`src/rtl/ooo_pkg.sv`:
```
// Shared widths and payload types for the result-writeback path
// (functional units to the CDB and the ROB write port).
package ooo_pkg;

    localparam int unsigned ROBID_W = 4;
    localparam int unsigned DATA_W  = 8;

    typedef struct packed {
        logic [ROBID_W-1:0] id;
        logic [DATA_W-1:0]  val;
    } cdb_msg_t;

    typedef struct packed {
        logic [ROBID_W-1:0] robid;
        logic [DATA_W-1:0]  flags;
        logic [DATA_W-1:0]  wbs;
        logic [DATA_W-1:0]  value;
    } rob_msg_t;

endpackage

```
`src/rtl/rr_arbiter.sv`:
```
// Round-robin arbiter: the grant is combinational from req/ptr, and the
// pointer advances past the winner on every issued grant.
module rr_arbiter #(
    parameter  int unsigned N     = 4,
    localparam int unsigned PTR_W = (N > 1) ? $clog2(N) : 1
) (
    input  logic             clk,
    input  logic             rst,
    input  logic [N-1:0]     req,
    input  logic             en,
    output logic [N-1:0]     grant,
    output logic [PTR_W-1:0] grant_idx
);

    logic [PTR_W-1:0] r_ptr;
    logic [N-1:0]     w_mask;
    logic [N-1:0]     w_hi;
    logic [N-1:0]     w_pick;
    logic             w_any;

    // Requests at or above the pointer win first; otherwise wrap to the lowest index.
    always_comb begin
        w_mask = '0;
        for (int unsigned i = 0; i < N; i++) begin
            w_mask[i] = (PTR_W'(i) >= r_ptr);
        end
    end

    assign w_hi   = req & w_mask;
    assign w_pick = (|w_hi) ? w_hi : req;
    assign w_any  = (|req) && en && !rst;

    always_comb begin
        grant_idx = '0;
        for (int i = int'(N) - 1; i >= 0; i--) begin
            if (w_pick[i]) begin
                grant_idx = PTR_W'(i);
            end
        end
    end

    always_comb begin
        grant = '0;
        for (int unsigned i = 0; i < N; i++) begin
            grant[i] = w_any && (grant_idx == PTR_W'(i));
        end
    end

    // Explicit wrap compare keeps non-power-of-two N legal.
    always_ff @(posedge clk) begin
        if (rst) begin
            r_ptr <= '0;
        end else if (w_any) begin
            r_ptr <= (grant_idx == PTR_W'(N - 1)) ? '0 : grant_idx + PTR_W'(1);
        end
    end

endmodule

```
`src/rtl/fu_result_arbiter.sv`:
```
// Arbitrates all functional-unit results onto the single CDB and the single
// ROB write port; each channel has its own round-robin arbiter and output register.
module fu_result_arbiter
    import ooo_pkg::*;
#(
    parameter  int unsigned NUM_FU = 4,
    localparam int unsigned PTR_W  = (NUM_FU > 1) ? $clog2(NUM_FU) : 1
) (
    input  logic                      clk,
    input  logic                      rst,
    input  logic [NUM_FU-1:0]         cdb_req,
    input  logic [NUM_FU*ROBID_W-1:0] cdb_id_in,
    input  logic [NUM_FU*DATA_W-1:0]  cdb_val_in,
    output logic [NUM_FU-1:0]         cdb_grant,
    output logic                      cdb_valid,
    output logic [ROBID_W-1:0]        cdb_id,
    output logic [DATA_W-1:0]         cdb_val,
    input  logic [NUM_FU-1:0]         rob_req,
    input  logic [NUM_FU*ROBID_W-1:0] robid_in,
    input  logic [NUM_FU*DATA_W-1:0]  flags_in,
    input  logic [NUM_FU*DATA_W-1:0]  wbs_in,
    input  logic [NUM_FU*DATA_W-1:0]  value_in,
    input  logic                      rob_ready,
    output logic [NUM_FU-1:0]         rob_grant,
    output logic                      rob_valid,
    output logic [ROBID_W-1:0]        rob_id,
    output logic [DATA_W-1:0]         rob_flags,
    output logic [DATA_W-1:0]         rob_wbs,
    output logic [DATA_W-1:0]         rob_value
);

    logic [NUM_FU-1:0] w_cdb_grant;
    logic [PTR_W-1:0]  w_cdb_idx;
    cdb_msg_t          w_cdb_msg;
    logic              r_cdb_valid;
    cdb_msg_t          r_cdb_msg;

    logic [NUM_FU-1:0] w_rob_grant;
    logic [PTR_W-1:0]  w_rob_idx;
    rob_msg_t          w_rob_msg;
    logic              r_rob_valid;
    rob_msg_t          r_rob_msg;

    rr_arbiter #(.N(NUM_FU)) u_cdb_arb (
        .clk       (clk),
        .rst       (rst),
        .req       (cdb_req),
        .en        (1'b1),
        .grant     (w_cdb_grant),
        .grant_idx (w_cdb_idx)
    );

    rr_arbiter #(.N(NUM_FU)) u_rob_arb (
        .clk       (clk),
        .rst       (rst),
        .req       (rob_req),
        .en        (rob_ready),
        .grant     (w_rob_grant),
        .grant_idx (w_rob_idx)
    );

    // Winner payload select for both channels.
    always_comb begin
        w_cdb_msg = '0;
        w_rob_msg = '0;
        for (int unsigned i = 0; i < NUM_FU; i++) begin
            if (w_cdb_idx == PTR_W'(i)) begin
                w_cdb_msg.id  = cdb_id_in[i*ROBID_W +: ROBID_W];
                w_cdb_msg.val = cdb_val_in[i*DATA_W +: DATA_W];
            end
            if (w_rob_idx == PTR_W'(i)) begin
                w_rob_msg.robid = robid_in[i*ROBID_W +: ROBID_W];
                w_rob_msg.flags = flags_in[i*DATA_W +: DATA_W];
                w_rob_msg.wbs   = wbs_in[i*DATA_W +: DATA_W];
                w_rob_msg.value = value_in[i*DATA_W +: DATA_W];
            end
        end
    end

    // Payload holds when idle; only the valid bit drops.
    always_ff @(posedge clk) begin
        if (rst) begin
            r_cdb_valid <= 1'b0;
            r_cdb_msg   <= '0;
            r_rob_valid <= 1'b0;
            r_rob_msg   <= '0;
        end else begin
            r_cdb_valid <= |w_cdb_grant;
            r_rob_valid <= |w_rob_grant;
            if (|w_cdb_grant) begin
                r_cdb_msg <= w_cdb_msg;
            end
            if (|w_rob_grant) begin
                r_rob_msg <= w_rob_msg;
            end
        end
    end

    assign cdb_grant = w_cdb_grant;
    assign cdb_valid = r_cdb_valid;
    assign cdb_id    = r_cdb_msg.id;
    assign cdb_val   = r_cdb_msg.val;

    assign rob_grant = w_rob_grant;
    assign rob_valid = r_rob_valid;
    assign rob_id    = r_rob_msg.robid;
    assign rob_flags = r_rob_msg.flags;
    assign rob_wbs   = r_rob_msg.wbs;
    assign rob_value = r_rob_msg.value;

endmodule

```
`config.mk`:
```
export PLATFORM = asap7
export DESIGN_NAME = fu_result_arbiter
export DESIGN_NICKNAME = d
export VERILOG_FILES = /design/src/rtl/ooo_pkg.sv /design/src/rtl/rr_arbiter.sv /design/src/rtl/fu_result_arbiter.sv
export SDC_FILE = /design/constraint.sdc
export NUM_CORES = 1
export LEC_CHECK = 0
export ABC_AREA = 1
export BUFFER_PORTS_ARGS = -buffer_cell BUFx4_ASAP7_75t_R
export CAP_MARGIN = 10
export CORE_MARGIN = 3
export CORE_UTILIZATION = 40
export CORNER = TC
export CTS_BUF_LIST = BUFx16f_ASAP7_75t_R
export DETAILED_ROUTE_END_ITERATION = 16
export PLACE_DENSITY = 0.81
export SETUP_SLACK_MARGIN = 40.0
export SYNTH_ARGS = -nofsm -noshare
export SYNTH_HDL_FRONTEND = slang
export SYNTH_SLANG_ARGS = --single-unit
```
`constraint.sdc`:
```
# times in ps, capacitances in fF
create_clock -name clk -period 350 [get_ports clk]
set_input_delay 52.5 -clock clk [delete_from_list [all_inputs] [get_ports clk]]
set_output_delay 52.5 -clock clk [all_outputs]
set_load 2 [all_outputs]
```
==> results of run 1 <==
worst max-delay path: cells and delay by family (launching register included):
kind | cells | cell delay, ps
AOI/OAI and AO/OA | 3 | 63
buffers and inverters | 3 | 62
DFF | 1 | 68
and+or+nand+nor | 2 | 33
worst max path at each step:
stage                                         start                         to  slack [ps]  depth (start not counted)
CTS                 u_rob_arb.r_ptr[1]$_SDFFE_PP0P_               rob_grant[2]          25                          8
global route        u_rob_arb.r_ptr[1]$_SDFFE_PP0P_               rob_grant[2]          14                          8
detailed placement  u_rob_arb.r_ptr[1]$_SDFFE_PP0P_  rob_value[5]$_SDFFE_PP0P_          42                          9
floorplan           u_rob_arb.r_ptr[1]$_SDFFE_PP0P_               rob_grant[0]          48                          8
finish              u_rob_arb.r_ptr[1]$_SDFFE_PP0P_               rob_grant[2]          27                          8
global placement    u_rob_arb.r_ptr[1]$_SDFFE_PP0P_  rob_value[4]$_SDFFE_PP0P_          53                          9
cell usage after synthesis:
cell                  instances  share of area, %
NAND2x1_ASAP7_75t_R           9               1.3
BUFx6f_ASAP7_75t_R            7               1.7
NAND3x1_ASAP7_75t_R          29               7.7
BUFx2_ASAP7_75t_R            19               2.3
OA21x2_ASAP7_75t_R           41               6.9
AOI21x1_ASAP7_75t_R          91                18
AOI22x1_ASAP7_75t_R          12               2.9
INVx3_ASAP7_75t_R             2              0.24
AOI211x1_ASAP7_75t_R         28               8.1
DFFHQNx1_ASAP7_75t_R         46                22
OA211x2_ASAP7_75t_R           1              0.19
NAND2x2_ASAP7_75t_R           1              0.24
OAI21x1_ASAP7_75t_R          47               9.1
BUFx4f_ASAP7_75t_R            6               1.2
OR2x2_ASAP7_75t_R             1              0.14
INVx1_ASAP7_75t_R           126               9.1
AO21x1_ASAP7_75t_R            3              0.43
AND2x2_ASAP7_75t_R            6              0.87
OR3x1_ASAP7_75t_R             1              0.14
NOR3x1_ASAP7_75t_R            3              0.80
NOR2x1_ASAP7_75t_R           35               5.1
AND3x1_ASAP7_75t_R            2              0.29
BUFx3_ASAP7_75t_R             9               1.3
OR4x1_ASAP7_75t_R             1              0.17
flip-flops by register name (all words and copies together) (netlist names):
register / cells
rob_value: 8
cdb_id: 4
rob_wbs: 8
cdb_val: 8
u_rob_arb.r_ptr: 2
cdb_valid: 1
rob_flags: 8
rob_id: 4
rob_valid: 1
u_cdb_arb.r_ptr: 2
per-layer routing:
layer | up-vias | global-route usage (%) | part of all wire (%)
M4 | 104 | 7.77 | 20
M2 | 2695 | 12.9 | 31
M3 | 368 | 12.0 | 38
M1 | 2157 | - | -
M6 | 2 | 0 | 0
M7 | - | 0 | 0
M5 | 2 | 4.50 | 10
cell type report:
class | instances | area (sq um) | area share (%)
Timing Repair Buffer | 258 | 26.3 | 30.1
Tap cell | 88 | 2.57 | 2.94
Clock inverter | 3 | 0.204 | 0.234
Sequential cell | 46 | 13.4 | 15.4
Multi-Input combinational cell | 311 | 37.5 | 43.0
Inverter | 128 | 5.66 | 6.48
Clock buffer | 5 | 1.60 | 1.84
cells by family (layout without fill, tap and decap cells):
family / Yosys count / count (layout) / synth area share [%]
AOI/OAI and AO/OA: 223 / 223 / 45.2
buffers and inverters: 169 / 394 / 15.8
DFF: 46 / 46 / 22.2
and+or+nand+nor: 88 / 88 / 16.7
power breakdown:
group,internal (mW),switching [mW],leakage (nW)
combinational,0.136,0.136,61.4
sequential,0.180,0.0107,10.6
clock,0.102,0.0659,2.76
total,0.418,0.212,74.8
what timing repair did:
action	CTS	global route
pin swaps	16	13
setup endpoints to repair	8	8
gates resized for setup	13	5
setup buffers	15	6
==> results list, run 1 <==
- Dividing the final minimum period by the clock period gives 92.3%.
* Startpoint Class: register
- The congestion estimate from routability-driven global placement came to 0.573.
* Clock latency at the later pin of the worst-skew pair: about 42 ps
* Launching point of the worst reg2reg path: u_rob_arb.r_ptr[1]$_SDFFE_PP0P_
- CP arrival: 270 ps
- In this run the tool buffered the top-level ports with 220 buffer cells.
- Leaving out fill and tap cells, the most frequent cell in the layout is BUFx4_ASAP7_75t_R.
- Syn_area_per_cell: roughly 0.11 sq um
- Once the floorplan was initialized, standard cells occupied 41.5% of the core.
- M3 wire length: 793 um
* Die Outline Area: 334 sq um
- For this run, the share of the core covered by cells in the final layout is 60.0%.
* Pleak: 74.8 nW
* Leading cell types in the layout, fill and taps excluded: 213 x BUFx4_ASAP7_75t_R, 126 x INVx1_ASAP7_75t_R, 91 x AOI21x1_ASAP7_75t_R
- The final number of max-transition violations came to 0.
- The worst-case IR drop observed on VDD is between 2000 and 3000 uV.
- After routing the design area is 87.3 sq um.
* Clock sinks: 46
- Counting tap cells, the placed design contains a total of 810 instances.
- Max-cap check violation count: 0
- At the end of the flow, the number of nets in the layout was 921.
- Maximum buffer depth of the clock tree: 2
- Relative to the synthesized area, the layout overhead comes to 44.6%.
* Height of the die: 18.3 um
* Average via count per standard cell: ~6.4
* Remaining global-route overflow: 0
* Critical-path cell with the highest stage delay: DFFHQNx1_ASAP7_75t_R
* Number of warnings printed during yosys synthesis: 1
- Measured against its own limit, the worst slew margin works out to 57.6%.
- Summed over all nets, the half-perimeter wirelength after detailed placement is 1.77 mm.
* Share of post-route cells with drive strength above 1: 42.6%
- Result of the run: finished clean
- Class of the most critical setup path: reg2out
- Capture instance of the worst register-to-register path: rob_flags[7]$_SDFFE_PP0P_
* Wire length on M2: about 660 um
* Share of the yosys chip area belonging to registers: between 20% and 30%
* Diodes inserted: 0
* Endpoint with the worst hold slack: cdb_val[3]$_SDFFE_PP0P_
* Overall routed net length: about 2.1 mm
- First DRT Iteration DRCs: 65
* Setup repair after global routing missed its margin: yes
* Cell Area, Placed: 83.2 sq um
- Total global-route track usage: approximately 7.4%
- The design draws between 0.6 and 0.7 mW.
- Worst setup slack for register-to-register paths: 45 ps
- Setup violation total in the final timing report: 0
- The worst hold path begins at cdb_val_in[19].
- Average routed wire per standard cell: 2.51 um
- Worst Tran Pin Value: 136 ps
* Post-DRT Antenna Nets: 0
* First-pass GRT wire length: roughly 3.1 mm
- Clock root cell: BUFx16f_ASAP7_75t_R
- Wire segments on M4 add up to 430 um in the final route.
- In this run the worst path has a maximum fanout of 5.
* Min cycle time layout: 323 ps
- Die W: ~18 um
* Fillers: ~730
* Worst hold path depth: 3
* FMAX: 3100 MHz
* CTS tree: built
* Crit path setup slack, layout: approximately 27 ps
* # IOs: ~220
* Post-Route Hold Slack: 39.5 ps
- Power density relative to cell area: 7220 nW/um^2
- Clk slew on worst S/H paths: 12 ps
* Hold buffers post-CTS: 0
- Total via count in the routed design: 5328
* Pre-CTS WS: 41.8 ps
* Post-Synthesis Cell Area: 60.4 sq um
- The first TritonRoute pass finished after 4 iterations.
- The min-delay analysis places its worst path in the category in2reg.
- Traced cell by cell, the critical path runs through OAI21x1 > BUFx3 > AOI21x1 > OAI21x1 > INVx1 > NAND2x1 > NOR2x1 > BUFx6f.
- The most numerous cell type found on the critical path is OAI21x1_ASAP7_75t_R.
* Via count of the first global-routing pass: 5427
- Counting flops and latches in the post-synthesis netlist gives 46.
- Setup Skew: 2.57 ps
* Total CTS buffers: 5
- H-tree level count: 2
- When the netlist entered floorplanning its net count stood at 697.
* Setup crit end kind: output pin
- After detailed routing, the number of remaining DRC violations is 0.
- For the worst flop-to-flop path, the logic depth is 11.
* Core box area: 146 sq um
- For the worst setup path, the data required time is 298 ps.
* Num rows: 44
- Sum of negative setup slack: 0 ps
* Largest net degree at the start of global routing: 44
* Synth cell types: 24
- The total count of hold-check failures in the final report came to 0.
- Cell Count, Final, Fillers Out: 839
- In the synthesized netlist, the number of instances is 526.
* Delay contributed by the slowest stage of the critical path: 68 ps
Power figures use the tool's default switching activity.
==> run 2, diff against run 1 <==
- SYNTH_HIERARCHICAL: default -> 1
- SYNTH_MINIMUM_KEEP_SIZE: default -> 0
==> run 2 against run 1 <==
Sequential cell count unchanged. Clock power down 4%. Largest power group unchanged. Via count up 8.5%. Fmax down 3.2%. Critical endpoint is now rob_flags[3]$_SDFFE_PP0P_. Non-clock buffer count up 38. Routed wire length up 5.4%. Final area up 11%. Synthesized cell count up 6.5%. Register-to-register slack worse by 28 ps. Cell count up 9.3%.
==> results list, run 2 <==
* Critical path cell sequence: OAI21x1 > NAND2x1 > AOI21x1 > INVx1 > AOI21x1 > OA21x2 > NOR2x2 > NAND2x2 > BUFx6f > BUFx4f > OAI21x1 > AOI21x1
- Among all cell types in the netlist, the one instantiated most often is INVx1_ASAP7_75t_R.
- The worst hold path belongs to the class in2reg.
- Gate Count Post-Synth: 560
* Path depth of the worst reg2reg path: 12
- Total half-perimeter wirelength after legalization and detailed placement: around 1.9 mm
- The number of clock buffers added by TritonCTS is 5.
- Counting every net in the synthesized netlist gives 731.
* Worst Tran Pin Value: 117 ps
- Synth cell types: 22
- Launching point of the worst reg2reg path: u_rob_arb/r_ptr[1]$_SDFFE_PP0P_
- The cell family contributing the most delay on the critical path is compound AO/OA/AOI/OAI gates.
- Setup repair after global routing could not meet its margin everywhere.
- Core box area: 152 sq um
- Critical-path cell with the highest stage delay: DFFHQNx1_ASAP7_75t_R
- Max-cap check violation count: 0
* Number of pins with negative max-slew slack in the final report: 0
- The number of antenna diodes in the final layout is 0.
- For flop-to-flop paths, the worst setup slack is 17 ps.
- Average routed wire per standard cell: around 2.4 um
- A synthesized cell averages 0.112 sq um.
- Maximum vdd ir drop: around 2800 uV
- For the final routed database, the setup TNS stands at 0 ps.
- # IOs: about 220
- Worst Path Buf+Inv: 3
* Total via count in the routed design: 5782
- For this run, the detailed router's first-pass iteration total came to 4.
- Once the floorplan was initialized, standard cells occupied 41.5% of the core.
* Clock sinks: between 40 and 50
* Portion of the clock cycle consumed by the worst path in the final layout: 95.3%
- Setup crit end kind: register
* Leading cell types in the layout, fill and taps excluded: 213 x BUFx4_ASAP7_75t_R, 81 x INVx1_ASAP7_75t_R, 70 x AOI21x1_ASAP7_75t_R
- Post-Route Hold Slack: 34.8 ps
- In the global route stage, overall resource usage came out at under 10%.
- CP max FO: 5
* Class of the most critical setup path: reg2reg
* Flip-flop and latch count after synthesis: 46
* Via count of the first global-routing pass: ~5800
- Hold buffers post-CTS: 0
* Share of post-route cells with drive strength above 1: 44.0%
- The library cell used most frequently in the layout, excluding fill and tap cells, is BUFx4_ASAP7_75t_R.
- The cell that appears most often on the critical path is AOI21x1_ASAP7_75t_R.
* Setup Skew: 2.56 ps
- At the end of routability-driven placement, the weighted congestion stood at 0.581.
* Layout overhead on the synthesized area: 53.6%
- Setup violations remaining at the end of the flow were counted as 0.
* Slew headroom: 63.5%
- The endpoint identified for the worst register-to-register timing path is rob_flags[3]$_SDFFE_PP0P_.
- For this run, the share of the core covered by cells in the final layout is between 60% and 70%.
* CTS tree: built
- Die W: approximately 19 um
* Average via count per standard cell: 6.31
- Pleak: 93.0 nW
* Largest net degree at the start of global routing: 43
- Input/output buffers: 220
- The later pin in the worst-skew pair is clocked with a latency of approximately 41 ps.
- The largest total area in the synthesized netlist belongs to DFFHQNx1_ASAP7_75t_R.
- STA puts the critical path data required time at 377 ps.
- The floorplan step defined a die boundary enclosing 344 sq um.
* Maximum buffer depth of the clock tree: 2
- The floorplan has 45 rows.
* Fraction of synthesis flops using an asynchronous set or reset pin: 0%
* CP arrival: 360 ps
- Power density relative to cell area: 7650 nW/um^2
- The first global-routing pass estimated between 3 and 4 mm of wire.
- Yosys attributes the largest share of cell area to DFFHQNx1_ASAP7_75t_R 21%, NAND3x1_ASAP7_75t_R 14%, AOI21x1_ASAP7_75t_R 13%.
- In this run the number of cells on the critical path is 12.
* Post-Synthesis Cell Area: 63.0 sq um
- Most instantiated cells after synthesis: 84 x INVx1_ASAP7_75t_R, 79 x NAND2x1_ASAP7_75t_R, 70 x AOI21x1_ASAP7_75t_R, 55 x NAND3x1_ASAP7_75t_R, 53 x NOR2x1_ASAP7_75t_R
- Post-synth top flop: DFFHQNx1_ASAP7_75t_R
- The H-tree generated during clock tree synthesis spans 2 levels.
- STA classifies the critical path startpoint as a register.
- During synthesis, Yosys emitted a total of 34 warnings.
- Share of the synthesized area in the top cell type: 21.3%
- The most critical setup path has its endpoint at rob_flags[3]$_SDFFE_PP0P_.
* Number of placed cells counting well taps: 863
- For this run, the slowest stage of the critical path takes 63 ps.
* Number of nets in the final layout: approximately 1000
- Overall routed net length: between 2 and 2.5 mm
- Derived from the worst setup path, the maximum achievable clock frequency is 3000 MHz.
- Remaining global-route overflow: 0
- The run finished with clean final reports.
- First DRT Iteration DRCs: 36
* Clock root cell: BUFx16f_ASAP7_75t_R
- Critical Path Source: u_rob_arb/r_ptr[1]$_SDFFE_PP0P_
- Post-DRT Antenna Nets: 0
- The total count of hold-check failures in the final report came to 0.
* DRC errors left: 0
- Cell Count, Final, Fillers Out: 917
* Min cycle time layout: 333 ps
* Clk slew on worst S/H paths: 12 ps
- For this run, the register share of the synthesized area comes to about a fifth.
- The floorplan step set the die height to approximately 19 um.
==> run 2: cell count changes after synthesis, sizes merged, moves of 3 or more <==
cell / delta
NOR2: +20
OA21: -14
INV: -41
NAND2: +69
AOI211: -28
NOR3: -3
AOI22: -12
NAND3: +26
AND2: +6
AOI21: -21
BUF: -4
AND3: +40
==> run 2: area by class of cell <==
type                       instances  area [sq um]
clock inverter                     3         0.160
sequential                        46          13.4
timing repair buffer             296          31.9
tap                               90          2.62
multi-input combinational        389          43.0
clock buffer                       5          1.60
fill                             752          54.8
inverter                          87          4.02
tie                                1        0.0437
==> run 2: worst reg2reg max path, stage by stage, from the launching register on <==
cell                  delay [ps]
DFFHQNx1_ASAP7_75t_R          63
OAI21x1_ASAP7_75t_R           31
NAND2x1_ASAP7_75t_R           16
AOI21x1_ASAP7_75t_R           22
INVx1_ASAP7_75t_R             16
AOI21x1_ASAP7_75t_R           25
OA21x2_ASAP7_75t_R            34
NOR2x2_ASAP7_75t_R            15
NAND2x2_ASAP7_75t_R           16
BUFx6f_ASAP7_75t_R            27
BUFx4f_ASAP7_75t_R            25
OAI21x1_ASAP7_75t_R           11
AOI21x1_ASAP7_75t_R           18
==> run 2: where the power goes <==
part	total [mW]	internal [mW]	switching (mW)
clock	0.162	0.101	0.0610
sequential	0.195	0.189	0.00623
combinational	0.383	0.191	0.192
==> run 2: metal layers <==
| metal | up-vias | routed length [um] | global-route usage (%) |
|---|---|---|---|
| M1 | 2330 | - | - |
| M4 | 149 | 337 | 5.65 |
| M7 | - | 0 | 0 |
| M3 | 391 | 867 | 12.4 |
| M2 | 2912 | 654 | 12.5 |
| M5 | 0 | 357 | 7.25 |
| M6 | 0 | 0 | 0 |
==> run 2: worst min-delay path by stage <==
stage / endpoint / startpoint / depth (start not counted) / slack (ps)
final: u_rob_arb/r_ptr[1]$_SDFFE_PP0P_ / rst / 2 / 35
after global routing: u_rob_arb/r_ptr[1]$_SDFFE_PP0P_ / rst / 2 / 33
after CTS: u_rob_arb/r_ptr[1]$_SDFFE_PP0P_ / rst / 2 / 32
after detailed placement: cdb_id[2]$_SDFFE_PP0P_ / cdb_id[2]$_SDFFE_PP0P_ / 3 / 68
after global placement: rob_wbs[0]$_SDFFE_PP0P_ / rob_wbs[0]$_SDFFE_PP0P_ / 3 / 67
after floorplan: u_cdb_arb/r_ptr[1]$_SDFFE_PP0P_ / rst / 1 / 47
==> run 2: through the flow <==
step	instance area (sq um)	power, mW	setup slack, ps
floorplan	63.6	0.424	20.5
global placement	88.2	0.534	8.39
detailed placement	88.2	0.539	0.677
CTS	92.9	0.719	20.2
global route	96.7	0.764	5.05
finish	96.7	0.740	16.5
==> run 2: timing repair <==
item | in CTS | in global routing
cloned | 4 | 0
setup buffers | 16 | 26
resized for setup | 35 | 34
pin swaps | 23 | 34
endpoints found under the setup margin | 50 | 50
==> run 2: logic make-up after synthesis <==
logic type	count (synthesis)	share of synthesized area (%)
buffers and inverters	124	11.8
flip-flops	46	21.3
AO/OA/AOI/OAI	144	26.0
AND/OR/NAND/NOR	245	40.8
other	1	0.0695
